### src/rtl/dmem_arbiter_if.sv
// rtl/dmem_arbiter_if.sv - requester and data-memory bus of the two-port dmem arbiter
interface dmem_arbiter_if #(
    parameter int RegBits = 32
);
    logic [1:0]           req_i;
    logic [1:0]           we_i;
    logic [2*RegBits-1:0] addr_i;
    logic [2*RegBits-1:0] wdata_i;
    logic [1:0]           gnt_o;
    logic [1:0]           rvalid_o;
    logic [RegBits-1:0]   rdata_o;
    logic                 err_o;
    logic [RegBits-1:0]   mem_a_o;
    logic [RegBits-1:0]   mem_wd_o;
    logic                 mem_we_o;
    logic [RegBits-1:0]   mem_rd_i;

    modport slave (
        input  req_i, we_i, addr_i, wdata_i, mem_rd_i,
        output gnt_o, rvalid_o, rdata_o, err_o, mem_a_o, mem_wd_o, mem_we_o
    );

    modport master (
        output req_i, we_i, addr_i, wdata_i, mem_rd_i,
        input  gnt_o, rvalid_o, rdata_o, err_o, mem_a_o, mem_wd_o, mem_we_o
    );
endinterface

### src/rtl/dmem_arbiter.sv
// rtl/dmem_arbiter.sv - round-robin two-port arbiter for a single-ported data memory
module dmem_arbiter #(
    parameter int RegBits  = 32,
    parameter int MemBytes = 1024
) (
    input  logic           clk_i,
    input  logic           rst_i,
    dmem_arbiter_if.slave  bus
);
    typedef enum logic [1:0] {IDLE, SERVE, RESP} state_t;

    localparam logic [RegBits-1:0] MaxAddr = RegBits'(MemBytes - 4);

    state_t               state;
    logic                 rr;
    logic                 lat_port;
    logic                 lat_we;
    logic [RegBits-1:0]   lat_addr;
    logic [RegBits-1:0]   lat_wdata;
    logic [RegBits-1:0]   rdata_q;
    logic                 err_q;

    logic                 any_req;
    logic                 sel;
    logic                 sel_we;
    logic [RegBits-1:0]   sel_addr;
    logic [RegBits-1:0]   sel_wdata;
    logic                 in_range;

    // A lone requester wins outright; contention is settled by the rr pointer.
    always_comb begin
        any_req = |bus.req_i;
        if (bus.req_i == 2'b11) begin
            sel = rr;
        end else begin
            sel = bus.req_i[1];
        end
        sel_we    = sel ? bus.we_i[1] : bus.we_i[0];
        sel_addr  = sel ? bus.addr_i[2*RegBits-1:RegBits]  : bus.addr_i[RegBits-1:0];
        sel_wdata = sel ? bus.wdata_i[2*RegBits-1:RegBits] : bus.wdata_i[RegBits-1:0];
    end

    // Word access must fit entirely inside memory; unaligned is fine.
    assign in_range = (lat_addr <= MaxAddr);

    always_ff @(posedge clk_i or posedge rst_i) begin
        if (rst_i) begin
            state     <= IDLE;
            rr        <= 1'b0;
            lat_port  <= 1'b0;
            lat_we    <= 1'b0;
            lat_addr  <= '0;
            lat_wdata <= '0;
            rdata_q   <= '0;
            err_q     <= 1'b0;
        end else begin
            case (state)
                IDLE: begin
                    if (any_req) begin
                        lat_port  <= sel;
                        lat_we    <= sel_we;
                        lat_addr  <= sel_addr;
                        lat_wdata <= sel_wdata;
                        state     <= SERVE;
                    end
                end
                SERVE: begin
                    rdata_q <= (in_range && !lat_we) ? bus.mem_rd_i : '0;
                    err_q   <= !in_range;
                    state   <= RESP;
                end
                RESP: begin
                    rr    <= ~rr;
                    state <= IDLE;
                end
                default: state <= IDLE;
            endcase
        end
    end

    assign bus.gnt_o    = (state == IDLE && any_req && !rst_i) ? (sel ? 2'b10 : 2'b01) : 2'b00;
    assign bus.rvalid_o = (state == RESP) ? (lat_port ? 2'b10 : 2'b01) : 2'b00;
    assign bus.rdata_o  = (state == RESP) ? rdata_q : '0;
    assign bus.err_o    = (state == RESP) && err_q;
    assign bus.mem_a_o  = lat_addr;
    assign bus.mem_wd_o = lat_wdata;
    assign bus.mem_we_o = (state == SERVE) && lat_we && in_range;
endmodule

### src/flat_wrapper.sv
// flat-port wrapper written by rule: the top's interface ports become plain ports
module dmem_arbiter_flat 
#(
    parameter int RegBits  = 32,
    parameter int MemBytes = 1024
)
  (clk_i, rst_i, bus_req_i, bus_we_i, bus_addr_i, bus_wdata_i, bus_mem_rd_i, bus_gnt_o, bus_rvalid_o, bus_rdata_o, bus_err_o, bus_mem_a_o, bus_mem_wd_o, bus_mem_we_o);
  dmem_arbiter_if #(.RegBits(RegBits)) bus_i ();
  input  logic clk_i;
  input  logic rst_i;
  input wire logic [$bits(bus_i.req_i)-1:0] bus_req_i;
  input wire logic [$bits(bus_i.we_i)-1:0] bus_we_i;
  input wire logic [$bits(bus_i.addr_i)-1:0] bus_addr_i;
  input wire logic [$bits(bus_i.wdata_i)-1:0] bus_wdata_i;
  input wire logic [$bits(bus_i.mem_rd_i)-1:0] bus_mem_rd_i;
  output wire logic [$bits(bus_i.gnt_o)-1:0] bus_gnt_o;
  output wire logic [$bits(bus_i.rvalid_o)-1:0] bus_rvalid_o;
  output wire logic [$bits(bus_i.rdata_o)-1:0] bus_rdata_o;
  output wire logic [$bits(bus_i.err_o)-1:0] bus_err_o;
  output wire logic [$bits(bus_i.mem_a_o)-1:0] bus_mem_a_o;
  output wire logic [$bits(bus_i.mem_wd_o)-1:0] bus_mem_wd_o;
  output wire logic [$bits(bus_i.mem_we_o)-1:0] bus_mem_we_o;
  assign bus_i.req_i = bus_req_i;
  assign bus_i.we_i = bus_we_i;
  assign bus_i.addr_i = bus_addr_i;
  assign bus_i.wdata_i = bus_wdata_i;
  assign bus_i.mem_rd_i = bus_mem_rd_i;
  assign bus_gnt_o = bus_i.gnt_o;
  assign bus_rvalid_o = bus_i.rvalid_o;
  assign bus_rdata_o = bus_i.rdata_o;
  assign bus_err_o = bus_i.err_o;
  assign bus_mem_a_o = bus_i.mem_a_o;
  assign bus_mem_wd_o = bus_i.mem_wd_o;
  assign bus_mem_we_o = bus_i.mem_we_o;
  dmem_arbiter #(.RegBits(RegBits), .MemBytes(MemBytes)) u_core (.clk_i(clk_i), .rst_i(rst_i), .bus(bus_i));
endmodule
### config.mk
export PLATFORM = ihp-sg13g2
export DESIGN_NAME = dmem_arbiter_flat
export DESIGN_NICKNAME = d
export VERILOG_FILES = /design/src/rtl/dmem_arbiter_if.sv /design/src/rtl/dmem_arbiter.sv /design/src/flat_wrapper.sv
export SDC_FILE = /design/constraint.sdc
export NUM_CORES = 1
export LEC_CHECK = 0
export BUFFER_PORTS_ARGS = -buffer_cell sg13g2_buf_2
export CAP_MARGIN = 20
export CELL_PAD_IN_SITES_DETAIL_PLACEMENT = 1
export CELL_PAD_IN_SITES_GLOBAL_PLACEMENT = 1
export CORE_MARGIN = 18
export CORE_UTILIZATION = 35
export DETAILED_ROUTE_END_ITERATION = 7
export PLACE_DENSITY_LB_ADDON = 0.3
export SYNTH_ARGS = -nofsm -noshare
export SYNTH_HDL_FRONTEND = slang
export SYNTH_SLANG_ARGS = --single-unit
### constraint.sdc
create_clock -name clk_i -period 3.5 [get_ports clk_i]
set_input_delay 0.875 -clock clk_i [delete_from_list [all_inputs] [get_ports clk_i]]
set_output_delay 0.875 -clock clk_i [all_outputs]
set_load 0.05 [all_outputs]
==> results of run 1 <==
through the flow:
| stage | area (um^2) | hold WS (ns) |
|---|---|---|
| floorplan | 8540 | 0.254 |
| global placement | 11000 | 0.271 |
| detailed placement | 11000 | 0.277 |
| CTS | 11800 | 0.286 |
| global route | 11800 | 0.300 |
| finish | 11800 | 0.280 |
critical path: stages:
cell	delay, ns
sg13g2_buf_2	0.09
sg13g2_nor2_1	0.04
sg13g2_nand2b_1	0.21
sg13g2_inv_4	0.09
sg13g2_nand2_1	0.19
sg13g2_nor2_1	0.10
sg13g2_buf_2	0.17
layer usage:
metal | global-route usage, % | vias up
Metal1 | - | 2434
Metal2 | 21.3 | 2170
Metal3 | 15.5 | 37
Metal4 | 0 | 0
Metal5 | 0 | -
final timing paths:
kind,startpoint,end,slack (ns),cells past startpoint
max in group asynchronous,rst_i,u_core.rdata_q[29],1.80,5
hold reg to reg,u_core.rdata_q[14],u_core.rdata_q[14],0.28,2
setup / recovery,bus_req_i[1],bus_gnt_o[0],0.86,7
setup reg to reg,u_core.bus.mem_a_o[26],u_core.rdata_q[29],1.78,7
min in group asynchronous,rst_i,u_core.rdata_q[31],0.99,2
hold / removal,u_core.rdata_q[14],u_core.rdata_q[14],0.28,2
kinds of logic (layout without fill, tap and decap cells):
logic type / after synthesis / count (layout)
buffers and inverters: 116 / 431
AO/OA/AOI/OAI: 116 / 116
AND/OR/NAND/NOR: 191 / 191
flip-flops: 102 / 102
XOR/XNOR: 1 / 1
layout make-up:
| class | count | share of cell area, % |
|---|---|---|
| clock buffers | 17 | 6.33 |
| clock inverters | 10 | 0.460 |
| inverters | 78 | 3.63 |
| multi-input cells | 308 | 23.3 |
| flip-flops and latches | 102 | 42.2 |
| repair buffers | 326 | 24.1 |
power groups by stage:
stage / clock network [mW] / registers, mW / logic (mW)
global placement: 0 / 2.30 / 1.68
detailed placement: 0 / 2.31 / 1.72
floorplan: 0 / 2.84 / 0.587
CTS: 1.05 / 2.31 / 1.72
finish: 1.03 / 2.30 / 1.70
global route: 1.10 / 2.34 / 1.83
cells in the mapped netlist:
cell type and count:
sg13g2_buf_4 5, sg13g2_o21ai_1 73, sg13g2_xor2_1 1, sg13g2_dfrbpq_1 102, sg13g2_nand2_1 34, sg13g2_a22oi_1 42
sg13g2_and2_1 36, sg13g2_a21oi_1 1, sg13g2_nor3_1 48, sg13g2_inv_4 1, sg13g2_nand4_1 3, sg13g2_or4_1 1
sg13g2_nand3_1 1, sg13g2_and4_1 1, sg13g2_buf_2 19, sg13g2_buf_1 14, sg13g2_nor2b_1 2, sg13g2_nor4_2 1
sg13g2_nor4_1 4, sg13g2_nor2_1 54, sg13g2_inv_1 77, sg13g2_or3_1 1, sg13g2_nand2b_1 3, sg13g2_and3_1 2
flip-flops by register name, indices dropped and copies added, names as in the netlist:
register	flops
u_core.lat_we	1
u_core.rr	1
u_core.bus.mem_a_o	32
u_core.rdata_q	32
u_core.state	2
u_core.lat_port	1
u_core.bus.mem_wd_o	32
u_core.err_q	1
==> metrics.log, run 1 <==
[metrics] result of the run: finished, violations left
[metrics] failing checks: fanout limit
[metrics] worst path required time: between 2 and 3 ns
[metrics] top-level port count: about 270
[metrics] Total Negative Setup Slacks: 0 ns
[metrics] number of filler cells placed in the layout: roughly 1,700
[metrics] pins over their fanout limit: 1
[metrics] wire length on Metal3: 12,100 um
[metrics] Hold Violations, Final: 0
[metrics] starting density of the core: approximately 35%
[metrics] total DRC errors in the routed layout: 0
[metrics] Yosys top cell area share: between 50 and 60%
[metrics] fraction of layout cells with a size suffix above 1: around a third
[metrics] kind of path behind the tightest hold check: reg2reg
[metrics] top library cells by usage in the layout, fill and taps aside: sg13g2_buf_2 (267), sg13g2_dfrbpq_1 (102), sg13g2_inv_1 (87)
[metrics] startpoint kind of the worst setup timing path: primary input
[metrics] Setup Crit Path Kind: in2out
[metrics] total of buffers placed on input and output ports: approximately 270
[metrics] number of tap cells added at floorplan: 0
[metrics] global-route wire length before repair: 37,800 um
[metrics] simple-gate area share of the yosys netlist: 19.0%
[metrics] Final Max Tran Viols: 0
[metrics] fmax: approximately 380 MHz
[metrics] number of nets in the final layout: roughly 1,000
[metrics] multiplexer share of the synthesized area: 0%
[metrics] slew at the pin closest to its max-slew limit: 0.332 ns
[metrics] Max rail drop VDD: 3.71 mV
[metrics] Setup WS pre-CTS: 0.872 ns
[metrics] Max Used Layer: Metal4
[metrics] distinct cell type count of the synthesized netlist: 24
[metrics] CTS tree: built
[metrics] number of iterations in the first detailed-routing pass: 4
[metrics] global router's overall resource usage: a little under a tenth
[metrics] combined area of the multi-input logic cells: 0.00276 mm^2
[metrics] dpl cells: between 800 and 900
[metrics] area share of xor/xnor cells in the synthesized design: less than 1%
[metrics] count of buffers added by post-CTS timing repair for setup: 0
[metrics] maximum number of pins on one net before global-route repair: 17
[metrics] number of nets produced by synthesis: 692
[metrics] grt total ovfl: 0
[metrics] maximum level of the CTS H-tree: 4
[metrics] clock sink count: around 100
[metrics] warning count from the yosys run: 1
[metrics] Pwr per Cell Area: ~430 mW/mm^2
[metrics] share of power burned in registers: 45.7%
[metrics] detailed-route via count: 4,641
[metrics] commonest non-fill, non-tap cell in the layout: sg13g2_buf_2
[metrics] Finish-stage setup viols: 0
[metrics] drt via density: approximately 5.5
[metrics] number of placement rows: slightly above 40
[metrics] sum of net half-perimeters after detailed placement: around 22,000 um
[metrics] post-detailed-route count of antenna-violating nets: 0
[metrics] clk root buf: sg13g2_buf_8
[metrics] setup skew after layout: approximately 0.0042 ns
[metrics] number of buffers created by CTS: 17
[metrics] wire per inst: between 30 and 40 um
[metrics] worst path setup slack after routing: about 0.86 ns
[metrics] part of the Yosys area used for sequential elements: 58.5%
[metrics] Util after Layout: 49.1%
[metrics] die outline area: approximately 0.037 mm^2
[metrics] starting DRC count in detailed routing: 185
[metrics] number of global-route vias before repair: approximately 5,200
[metrics] max_cap viols: 0
[metrics] Ant. Diodes: 0
[metrics] Metal2 Wirelength: ~13,000 um
[metrics] post-synth top area cell: sg13g2_dfrbpq_1
[metrics] synthesis-stage register bit count: between 100 and 150
[metrics] post-synthesis area per instance: approximately 16 um^2
[metrics] number of cells in the finished layout apart from fillers: ~840
[metrics] synth-to-layout area growth: 38.7%
[metrics] number of antenna violations at the first check in global routing: 0
[metrics] combinational share of power: 33.8%
[metrics] total wire length: roughly 25,000 um
[metrics] cts-stage hold buffer count: 0
[metrics] cell-internal power: 3.31 mW
[metrics] unrepaired setup endpoints after global routing: false
[metrics] sequential cell area: 0.00500 mm^2
[metrics] Chip Height: 192 um
[metrics] clock latency at the later pin of the worst-skew pair: a little under 0.3 ns
[metrics] leak pwr: ~770 nW
[metrics] cell area after technology mapping: 0.00854 mm^2
[metrics] clock transition at the registers of the reported paths: about 0.030 ns
[metrics] critical path capture point type: output port
[metrics] WL Metal4: between 150 and 200 um
[metrics] Final Wtd Congestion: around 0.64
[metrics] share of the synthesized area in compound gates (AO/OA/AOI/OAI): roughly an eighth
[metrics] Max-Slew Margin vs Limit: 86.7%
[metrics] Clk pwr share: between 20% and 30%
[metrics] Clock Path Buffers: 2
[metrics] combinational family with the most area after synthesis: simple AND/OR/NAND/NOR gates
[metrics] period utilization: about 76%
[metrics] CP Data Arrival Time: about 1.8 ns
[metrics] minimum clock period: roughly 2.6 ns
[metrics] Post-Synthesis Cells: approximately 530
[metrics] Sw Share: between 30% and 40%
[metrics] total power: approximately 5.0 mW
[metrics] core area: ~0.024 mm^2
[metrics] highest fanout seen on the critical path: 8
[metrics] NetSw: around 1.7 mW
[metrics] width of the die: a little under 200 um
[metrics] most area-consuming cells after synthesis: sg13g2_dfrbpq_1 (59%), sg13g2_o21ai_1 (7.8%), sg13g2_a22oi_1 (5.3%), sg13g2_nor3_1 (5.1%), sg13g2_inv_1 (4.9%)
[metrics] PostCTS Resize Cnt: 0
(Power assumes the default switching activity.)
==> run 2, diff against run 1 <==
Settings changed: CORE_UTILIZATION 35 to 32.
Clock period 3.5 ns to 2.4 ns, I/O delays scaled along.
==> run 2 against run 1 <==
Compared with the run above:
- the flow still finishes with violations (fanout limit)
- clock skew about the same
- final cell count up 0.24%
- combinational power up 46%
- count of clock-buffer cells in the layout unchanged
- worst setup slack worse by 0.48 ns
- core utilization down 3.2 points
- wire length up 2.6%
- sequential power up 46%
- total power up 46%
- clock power up 48%
- hold slack worse by 0.0029 ns
- non-clock buffer count up 2
- critical path type unchanged
- largest power group unchanged
==> metrics.log, run 2 (synthesis results as in run 1) <==
[metrics] result of the run: finished, violations left (unchanged)
[metrics] failing checks: fanout limit (unchanged)
[metrics] total of buffers placed on input and output ports: 267 (unchanged)
[metrics] Register-to-Register Path Depth: 8 (was 7)
[metrics] CP Data Arrival Time: 1.43 ns (was 1.77 ns)
[metrics] maximum number of pins on one net before global-route repair: 17 (unchanged)
[metrics] startpoint kind of the worst setup timing path: primary input (unchanged)
[metrics] number of iterations in the first detailed-routing pass: 4 (unchanged)
[metrics] number of antenna violations at the first check in global routing: 0 (unchanged)
[metrics] number of tap cells added at floorplan: 0 (unchanged)
[metrics] core area: 0.0258 mm^2 (was 0.0241 mm^2)
[metrics] global-route wire length before repair: 38,700 um (was 37,800 um)
[metrics] critical path capture point type: output port (unchanged)
[metrics] sum of net half-perimeters after detailed placement: 22,100 um (was 21,500 um)
[metrics] width of the die: 199 um (was 192 um)
[metrics] number of cells in the finished layout apart from fillers: 843 (was 841)
[metrics] Max-Slew Margin vs Limit: 84.0% (was 86.7%)
[metrics] starting DRC count in detailed routing: 100 (was 185)
[metrics] clk root buf: sg13g2_buf_8 (unchanged)
[metrics] hold wc startpoint: u_core.rr (was u_core.rdata_q[14])
[metrics] minimum clock period: around 2.0 ns
[metrics] top-level port count: 268 (unchanged)
[metrics] total DRC errors in the routed layout: 0 (unchanged)
[metrics] max_cap viols: 0 (unchanged)
[metrics] Hold Violations, Final: 0 (unchanged)
[metrics] starting density of the core: 33.0% (was 35.4%)
[metrics] Min-Delay Endpoint: u_core.rr (was u_core.rdata_q[14])
[metrics] total wire length: 26,100 um (was 25,400 um)
[metrics] slack of the worst reg-to-reg path: 0.81 ns (was 1.78 ns)
[metrics] clock transition at the registers of the reported paths: 0.03 ns (about the same)
[metrics] count of buffers added by post-CTS timing repair for setup: 0 (unchanged)
[metrics] grt total ovfl: 0 (unchanged)
[metrics] kind of path behind the tightest hold check: reg2reg (unchanged)
[metrics] worst flop-to-flop path startpoint: u_core.state[0] (was u_core.bus.mem_a_o[26])
[metrics] synth-to-layout area growth: 38.9% (was 38.7%)
[metrics] detailed-route via count: 4,570 (was 4,641)
[metrics] highest fanout seen on the critical path: 7 (was 8)
[metrics] Clock Path Buffers: 2 (unchanged)
[metrics] clock latency at the later pin of the worst-skew pair: 0.29 ns (about the same)
[metrics] Metal2 Wirelength: 12,900 um (was 13,200 um)
[metrics] Max rail drop VDD: 7.40 mV (was 3.71 mV)
[metrics] number of nets in the final layout: 1,001 (was 999)
[metrics] post-detailed-route count of antenna-violating nets: 0 (unchanged)
[metrics] worst path required time: 1.80 ns (was 2.62 ns)
[metrics] period utilization: between 80% and 90%
[metrics] dpl cells: 816 (was 814)
[metrics] maximum level of the CTS H-tree: 4 (unchanged)
[metrics] WL Metal4: 122 um (was 164 um)
[metrics] wire length on Metal3: 13,000 um (was 12,100 um)
[metrics] Ant. Diodes: 0 (unchanged)
[metrics] Total Negative Setup Slacks: 0 ns (unchanged)
[metrics] Chip Height: 199 um (was 192 um)
[metrics] top library cells by usage in the layout, fill and taps aside: sg13g2_buf_2 (267), sg13g2_dfrbpq_1 (102), sg13g2_inv_1 (86) (was sg13g2_buf_2 (267), sg13g2_dfrbpq_1 (102), sg13g2_inv_1 (87))
[metrics] Finish-stage setup viols: 0 (unchanged)
[metrics] drt via density: 5.42 (was 5.52)
[metrics] fraction of layout cells with a size suffix above 1: 34.0% (about the same)
[metrics] commonest non-fill, non-tap cell in the layout: sg13g2_buf_2 (unchanged)
[metrics] die outline area: 0.0397 mm^2 (was 0.0369 mm^2)
[metrics] PostCTS Resize Cnt: 0 (unchanged)
[metrics] number of buffers created by CTS: 17 (unchanged)
[metrics] number of global-route vias before repair: 5,322 (was 5,218)
[metrics] Pwr per Cell Area: 620 mW/mm^2 (was 425 mW/mm^2)
[metrics] unrepaired setup endpoints after global routing: false (unchanged)
[metrics] hold path cells: 1 (was 2)
[metrics] Final Wtd Congestion: 0.622 (was 0.636)
[metrics] worst reg2reg path endpoint: u_core.bus.mem_wd_o[15] (was u_core.rdata_q[29])
[metrics] pins over their fanout limit: 1 (unchanged)
[metrics] leak pwr: 868 nW (was 765 nW)
[metrics] cts-stage hold buffer count: 0 (unchanged)
[metrics] slew at the pin closest to its max-slew limit: 0.401 ns (was 0.332 ns)
[metrics] number of filler cells placed in the layout: 1,841 (was 1,693)
[metrics] final worst hold slack: 0.277 ns (was 0.280 ns)
[metrics] number of placement rows: 42 (was 41)
[metrics] clock sink count: 102 (unchanged)
[metrics] CTS tree: built (unchanged)
[metrics] setup skew after layout: 0.00392 ns (was 0.00418 ns)
[metrics] Setup Crit Path Kind: in2out (unchanged)
[metrics] Final Max Tran Viols: 0 (unchanged)
[metrics] fmax: 493 MHz
[metrics] wire per inst: 30.9 um (was 30.2 um)
[metrics] global router's overall resource usage: 8.64% (was 9.05%)
[run 2: cell types whose count changed in the layout (fill, tap and decap cells not counted), sizes merged]
cell  change
buf       +2
[run 2: how the worst max path moves through the flow]
| stage | from | endpoint |
|---|---|---|
| floorplan | bus_req_i[0] | bus_gnt_o[0] |
| global placement | bus_req_i[1] | bus_gnt_o[0] |
| detailed placement | bus_req_i[1] | bus_gnt_o[0] |
| CTS | u_core.state[1] | bus_rdata_o[23] |
| global route | u_core.state[1] | bus_rvalid_o[0] |
| finish | bus_req_i[1] | bus_gnt_o[0] |
[run 2: final cells by class]
cell class | instances | area (um^2) | share of cell area [%]
Sequential cell | 102 | 5000 | 42.1
Timing Repair Buffer | 328 | 2860 | 24.2
Multi-Input combinational cell | 308 | 2760 | 23.3
Clock buffer | 17 | 749 | 6.32
Inverter | 78 | 432 | 3.64
Clock inverter | 10 | 54.4 | 0.459
[run 2: through the flow]
step / worst slack (ns) / power [mW] / instance area, um^2 / util (%)
floorplan: 0.393 / 4.99 / 8540 / -
global placement: 0.404 / 5.82 / 11100 / 42.8
detailed placement: 0.369 / 5.90 / 11100 / 42.8
CTS: 0.354 / 7.43 / 11900 / 45.9
global route: 0.238 / 7.70 / 11900 / 45.9
finish: 0.373 / 7.36 / 11900 / 45.9
[run 2: routing by layer]
metal | track usage [%] | part of all wire (%) | up-vias
Metal3 | 15.6 | 50 | 24
Metal1 | - | - | 2438
Metal2 | 19.3 | 50 | 2108
Metal5 | 0 | 0 | -
Metal4 | 0 | 0.47 | 0
[run 2: report_power, final]
part	internal, mW	switching [mW]
Combinational	0.729	1.76
Sequential	3.09	0.261
Clock	1.01	0.506
[run 2: worst max-delay path, cell delays in order]
cell             delay [ns]
sg13g2_buf_2           0.07
sg13g2_nor2_1          0.04
sg13g2_nand2b_1        0.19
sg13g2_inv_4           0.08
sg13g2_nand2_1         0.19
sg13g2_nor2_1          0.09
sg13g2_buf_2           0.17
==> run 3, diff against run 2 <==
Clock period 2.4 ns to 1.8 ns, I/O delays scaled along.
==> run 3 against run 2 <==
Compared with the run above:
- the run still ends with fanout limit unresolved
- clock skew decreased by 0.0021 ns
- hold slack improved by 0.0037 ns
- combinational power increased by 36%
- global-route usage about the same
- largest power group unchanged
- clock power up 33%
- critical endpoint is now bus_mem_we_o
- final cell count is 1.7% higher
- worst setup slack lost 0.28 ns
- total power increased by 34%
- cell area rose by 1.5%
==> metrics.log, run 3 (synthesis results as in run 1) <==
[metrics] highest fanout seen on the critical path: 3 (was 7)
[metrics] number of iterations in the first detailed-routing pass: 4 (unchanged)
[metrics] commonest non-fill, non-tap cell in the layout: sg13g2_buf_2 (unchanged)
[metrics] slew at the pin closest to its max-slew limit: 0.276 ns (was 0.401 ns)
[metrics] startpoint kind of the worst setup timing path: flop (was primary input)
[metrics] Final Max Tran Viols: 0 (unchanged)
[metrics] clk root buf: sg13g2_buf_8 (unchanged)
[metrics] global router's overall resource usage: 8.60% (was 8.64%)
[metrics] total DRC errors in the routed layout: 0 (unchanged)
[metrics] synth-to-layout area growth: 41.0% (was 38.9%)
[metrics] period utilization: about 95%
[metrics] global-route wire length before repair: 38,300 um (was 38,700 um)
[metrics] Max Used Layer: Metal4 (unchanged)
[metrics] fraction of layout cells with a size suffix above 1: 34.8% (was 34.0%)
[metrics] CP Data Arrival Time: 1.26 ns (was 1.43 ns)
[metrics] Pwr per Cell Area: 822 mW/mm^2 (was 620 mW/mm^2)
[metrics] die outline area: 0.0397 mm^2 (unchanged)
[metrics] pins over their fanout limit: 1 (unchanged)
[metrics] Metal2 Wirelength: 12,600 um (was 12,900 um)
[metrics] number of placement rows: 42 (unchanged)
[metrics] Ant. Diodes: 0 (unchanged)
[metrics] worst path required time: 1.35 ns (was 1.80 ns)
[metrics] Chip Height: 199 um (unchanged)
[metrics] starting density of the core: 33.0% (unchanged)
[metrics] maximum level of the CTS H-tree: 4 (unchanged)
[metrics] kind of path behind the tightest hold check: reg2reg (unchanged)
[metrics] fmax: slightly below 600 MHz
[metrics] number of antenna violations at the first check in global routing: 0 (unchanged)
[metrics] sum of net half-perimeters after detailed placement: 22,300 um (was 22,100 um)
[metrics] wire length on Metal3: 13,200 um (was 13,000 um)
[metrics] core area: 0.0258 mm^2 (unchanged)
[metrics] unrepaired setup endpoints after global routing: false (unchanged)
[metrics] Clock Path Buffers: 2 (unchanged)
[metrics] number of buffers created by CTS: 17 (unchanged)
[metrics] number of tap cells added at floorplan: 0 (unchanged)
[metrics] detailed-route via count: 4,700 (was 4,570)
[metrics] clock latency at the later pin of the worst-skew pair: 0.29 ns (about the same)
[metrics] Max rail drop VDD: 28.8 mV (was 7.40 mV)
[metrics] Final Wtd Congestion: 0.630 (was 0.622)
[metrics] post-detailed-route count of antenna-violating nets: 0 (unchanged)
[metrics] drt via density: 5.48 (was 5.42)
[metrics] failing checks: fanout limit (unchanged)
[metrics] result of the run: finished, violations left (unchanged)
[metrics] starting DRC count in detailed routing: 151 (was 100)
[metrics] Max-Slew Margin vs Limit: 89.0% (was 84.0%)
[metrics] slack of the worst reg-to-reg path: 0.39 ns (was 0.81 ns)
[metrics] final worst hold slack: 0.281 ns (was 0.277 ns)
[metrics] Finish-stage setup viols: 0 (unchanged)
[metrics] clock transition at the registers of the reported paths: 0.03 ns (about the same)
[metrics] width of the die: 199 um (unchanged)
[metrics] Setup WS pre-CTS: 0.152 ns (was 0.369 ns)
[metrics] number of filler cells placed in the layout: 1,853 (was 1,841)
[metrics] top-level port count: 268 (unchanged)
[metrics] wire per inst: 30.4 um (was 30.9 um)
[metrics] Hold Violations, Final: 0 (unchanged)
[metrics] number of global-route vias before repair: 5,333 (was 5,322)
[metrics] top library cells by usage in the layout, fill and taps aside: sg13g2_buf_2 (271), sg13g2_dfrbpq_1 (102), sg13g2_inv_1 (86) (was sg13g2_buf_2 (267), sg13g2_dfrbpq_1 (102), sg13g2_inv_1 (86))
[metrics] CTS tree: built (unchanged)
[metrics] max_cap viols: 0 (unchanged)
[metrics] cts-stage hold buffer count: 0 (unchanged)
[metrics] number of nets in the final layout: 1,015 (was 1,001)
[metrics] clock sink count: 102 (unchanged)
[metrics] setup skew after layout: 0.00185 ns (was 0.00392 ns)
[metrics] total of buffers placed on input and output ports: 267 (unchanged)
[metrics] minimum clock period: between 1.5 and 2 ns
[metrics] grt total ovfl: 0 (unchanged)
[metrics] maximum number of pins on one net before global-route repair: 17 (unchanged)
[metrics] total wire length: 26,100 um (about the same)
[metrics] critical path capture point type: output port (unchanged)
[metrics] Total Negative Setup Slacks: 0 ns (unchanged)
[metrics] Setup Crit Path Kind: reg2out (was in2out)
[metrics] worst path setup slack after routing: 0.0887 ns (was 0.373 ns)
[metrics] leak pwr: 857 nW (was 868 nW)
[metrics] WL Metal4: 278 um (was 122 um)
run 3: final timing paths:
kind	cells past startpoint	startpoint	to
max	5	u_core.bus.mem_a_o[10]	bus_mem_we_o
min	2	u_core.rdata_q[25]	u_core.rdata_q[25]
max reg2reg	8	u_core.state[0]	u_core.bus.mem_a_o[16]
min reg2reg	2	u_core.rdata_q[25]	u_core.rdata_q[25]
max in group asynchronous	4	rst_i	u_core.bus.mem_a_o[1]
min in group asynchronous	2	rst_i	u_core.bus.mem_a_o[28]
run 3: worst max-delay path, stage by stage (launching register included):
cell             delay [ns]
sg13g2_dfrbpq_1        0.19
sg13g2_nor4_1          0.17
sg13g2_and4_1          0.22
sg13g2_and2_1          0.11
sg13g2_and3_1          0.12
sg13g2_buf_2           0.16
run 3: power by group:
group          total (mW)  switching [mW]  internal, mW
Sequential           4.49           0.367          4.12
Clock                2.02           0.670          1.35
Combinational        3.39            2.36          1.03
run 3: routing by layer:
layer   track usage (%)  up-vias
Metal2             19.2     2196
Metal5                0        -
Metal4                0        0
Metal3             15.5       45
Metal1                -     2459
run 3: per-stage QoR:
step	instance area [um^2]	total power [mW]	instances	utilization, %
floorplan	8540	6.66	526	-
global placement	11200	7.83	828	43.3
detailed placement	11200	7.90	828	43.3
CTS	12000	9.94	855	46.4
global route	12000	10.3	857	46.6
finish	12000	9.89	857	46.6
run 3: repair_timing:
item	CTS	global route
gates cloned	0	0
setup buffers	0	2
gates resized for setup	1	4
pin swaps	0	1
setup endpoints to repair	12	2
run 3: area by class of cell:
cell class                 instances  area, um^2  share of cell area, %
clock inverter                    10        54.4                  0.452
sequential                       102        5000                   41.5
multi-input combinational        308        2800                   23.3
timing repair buffer             342        3000                   24.9
inverter                          78         432                   3.59
clock buffer                      17         749                   6.23
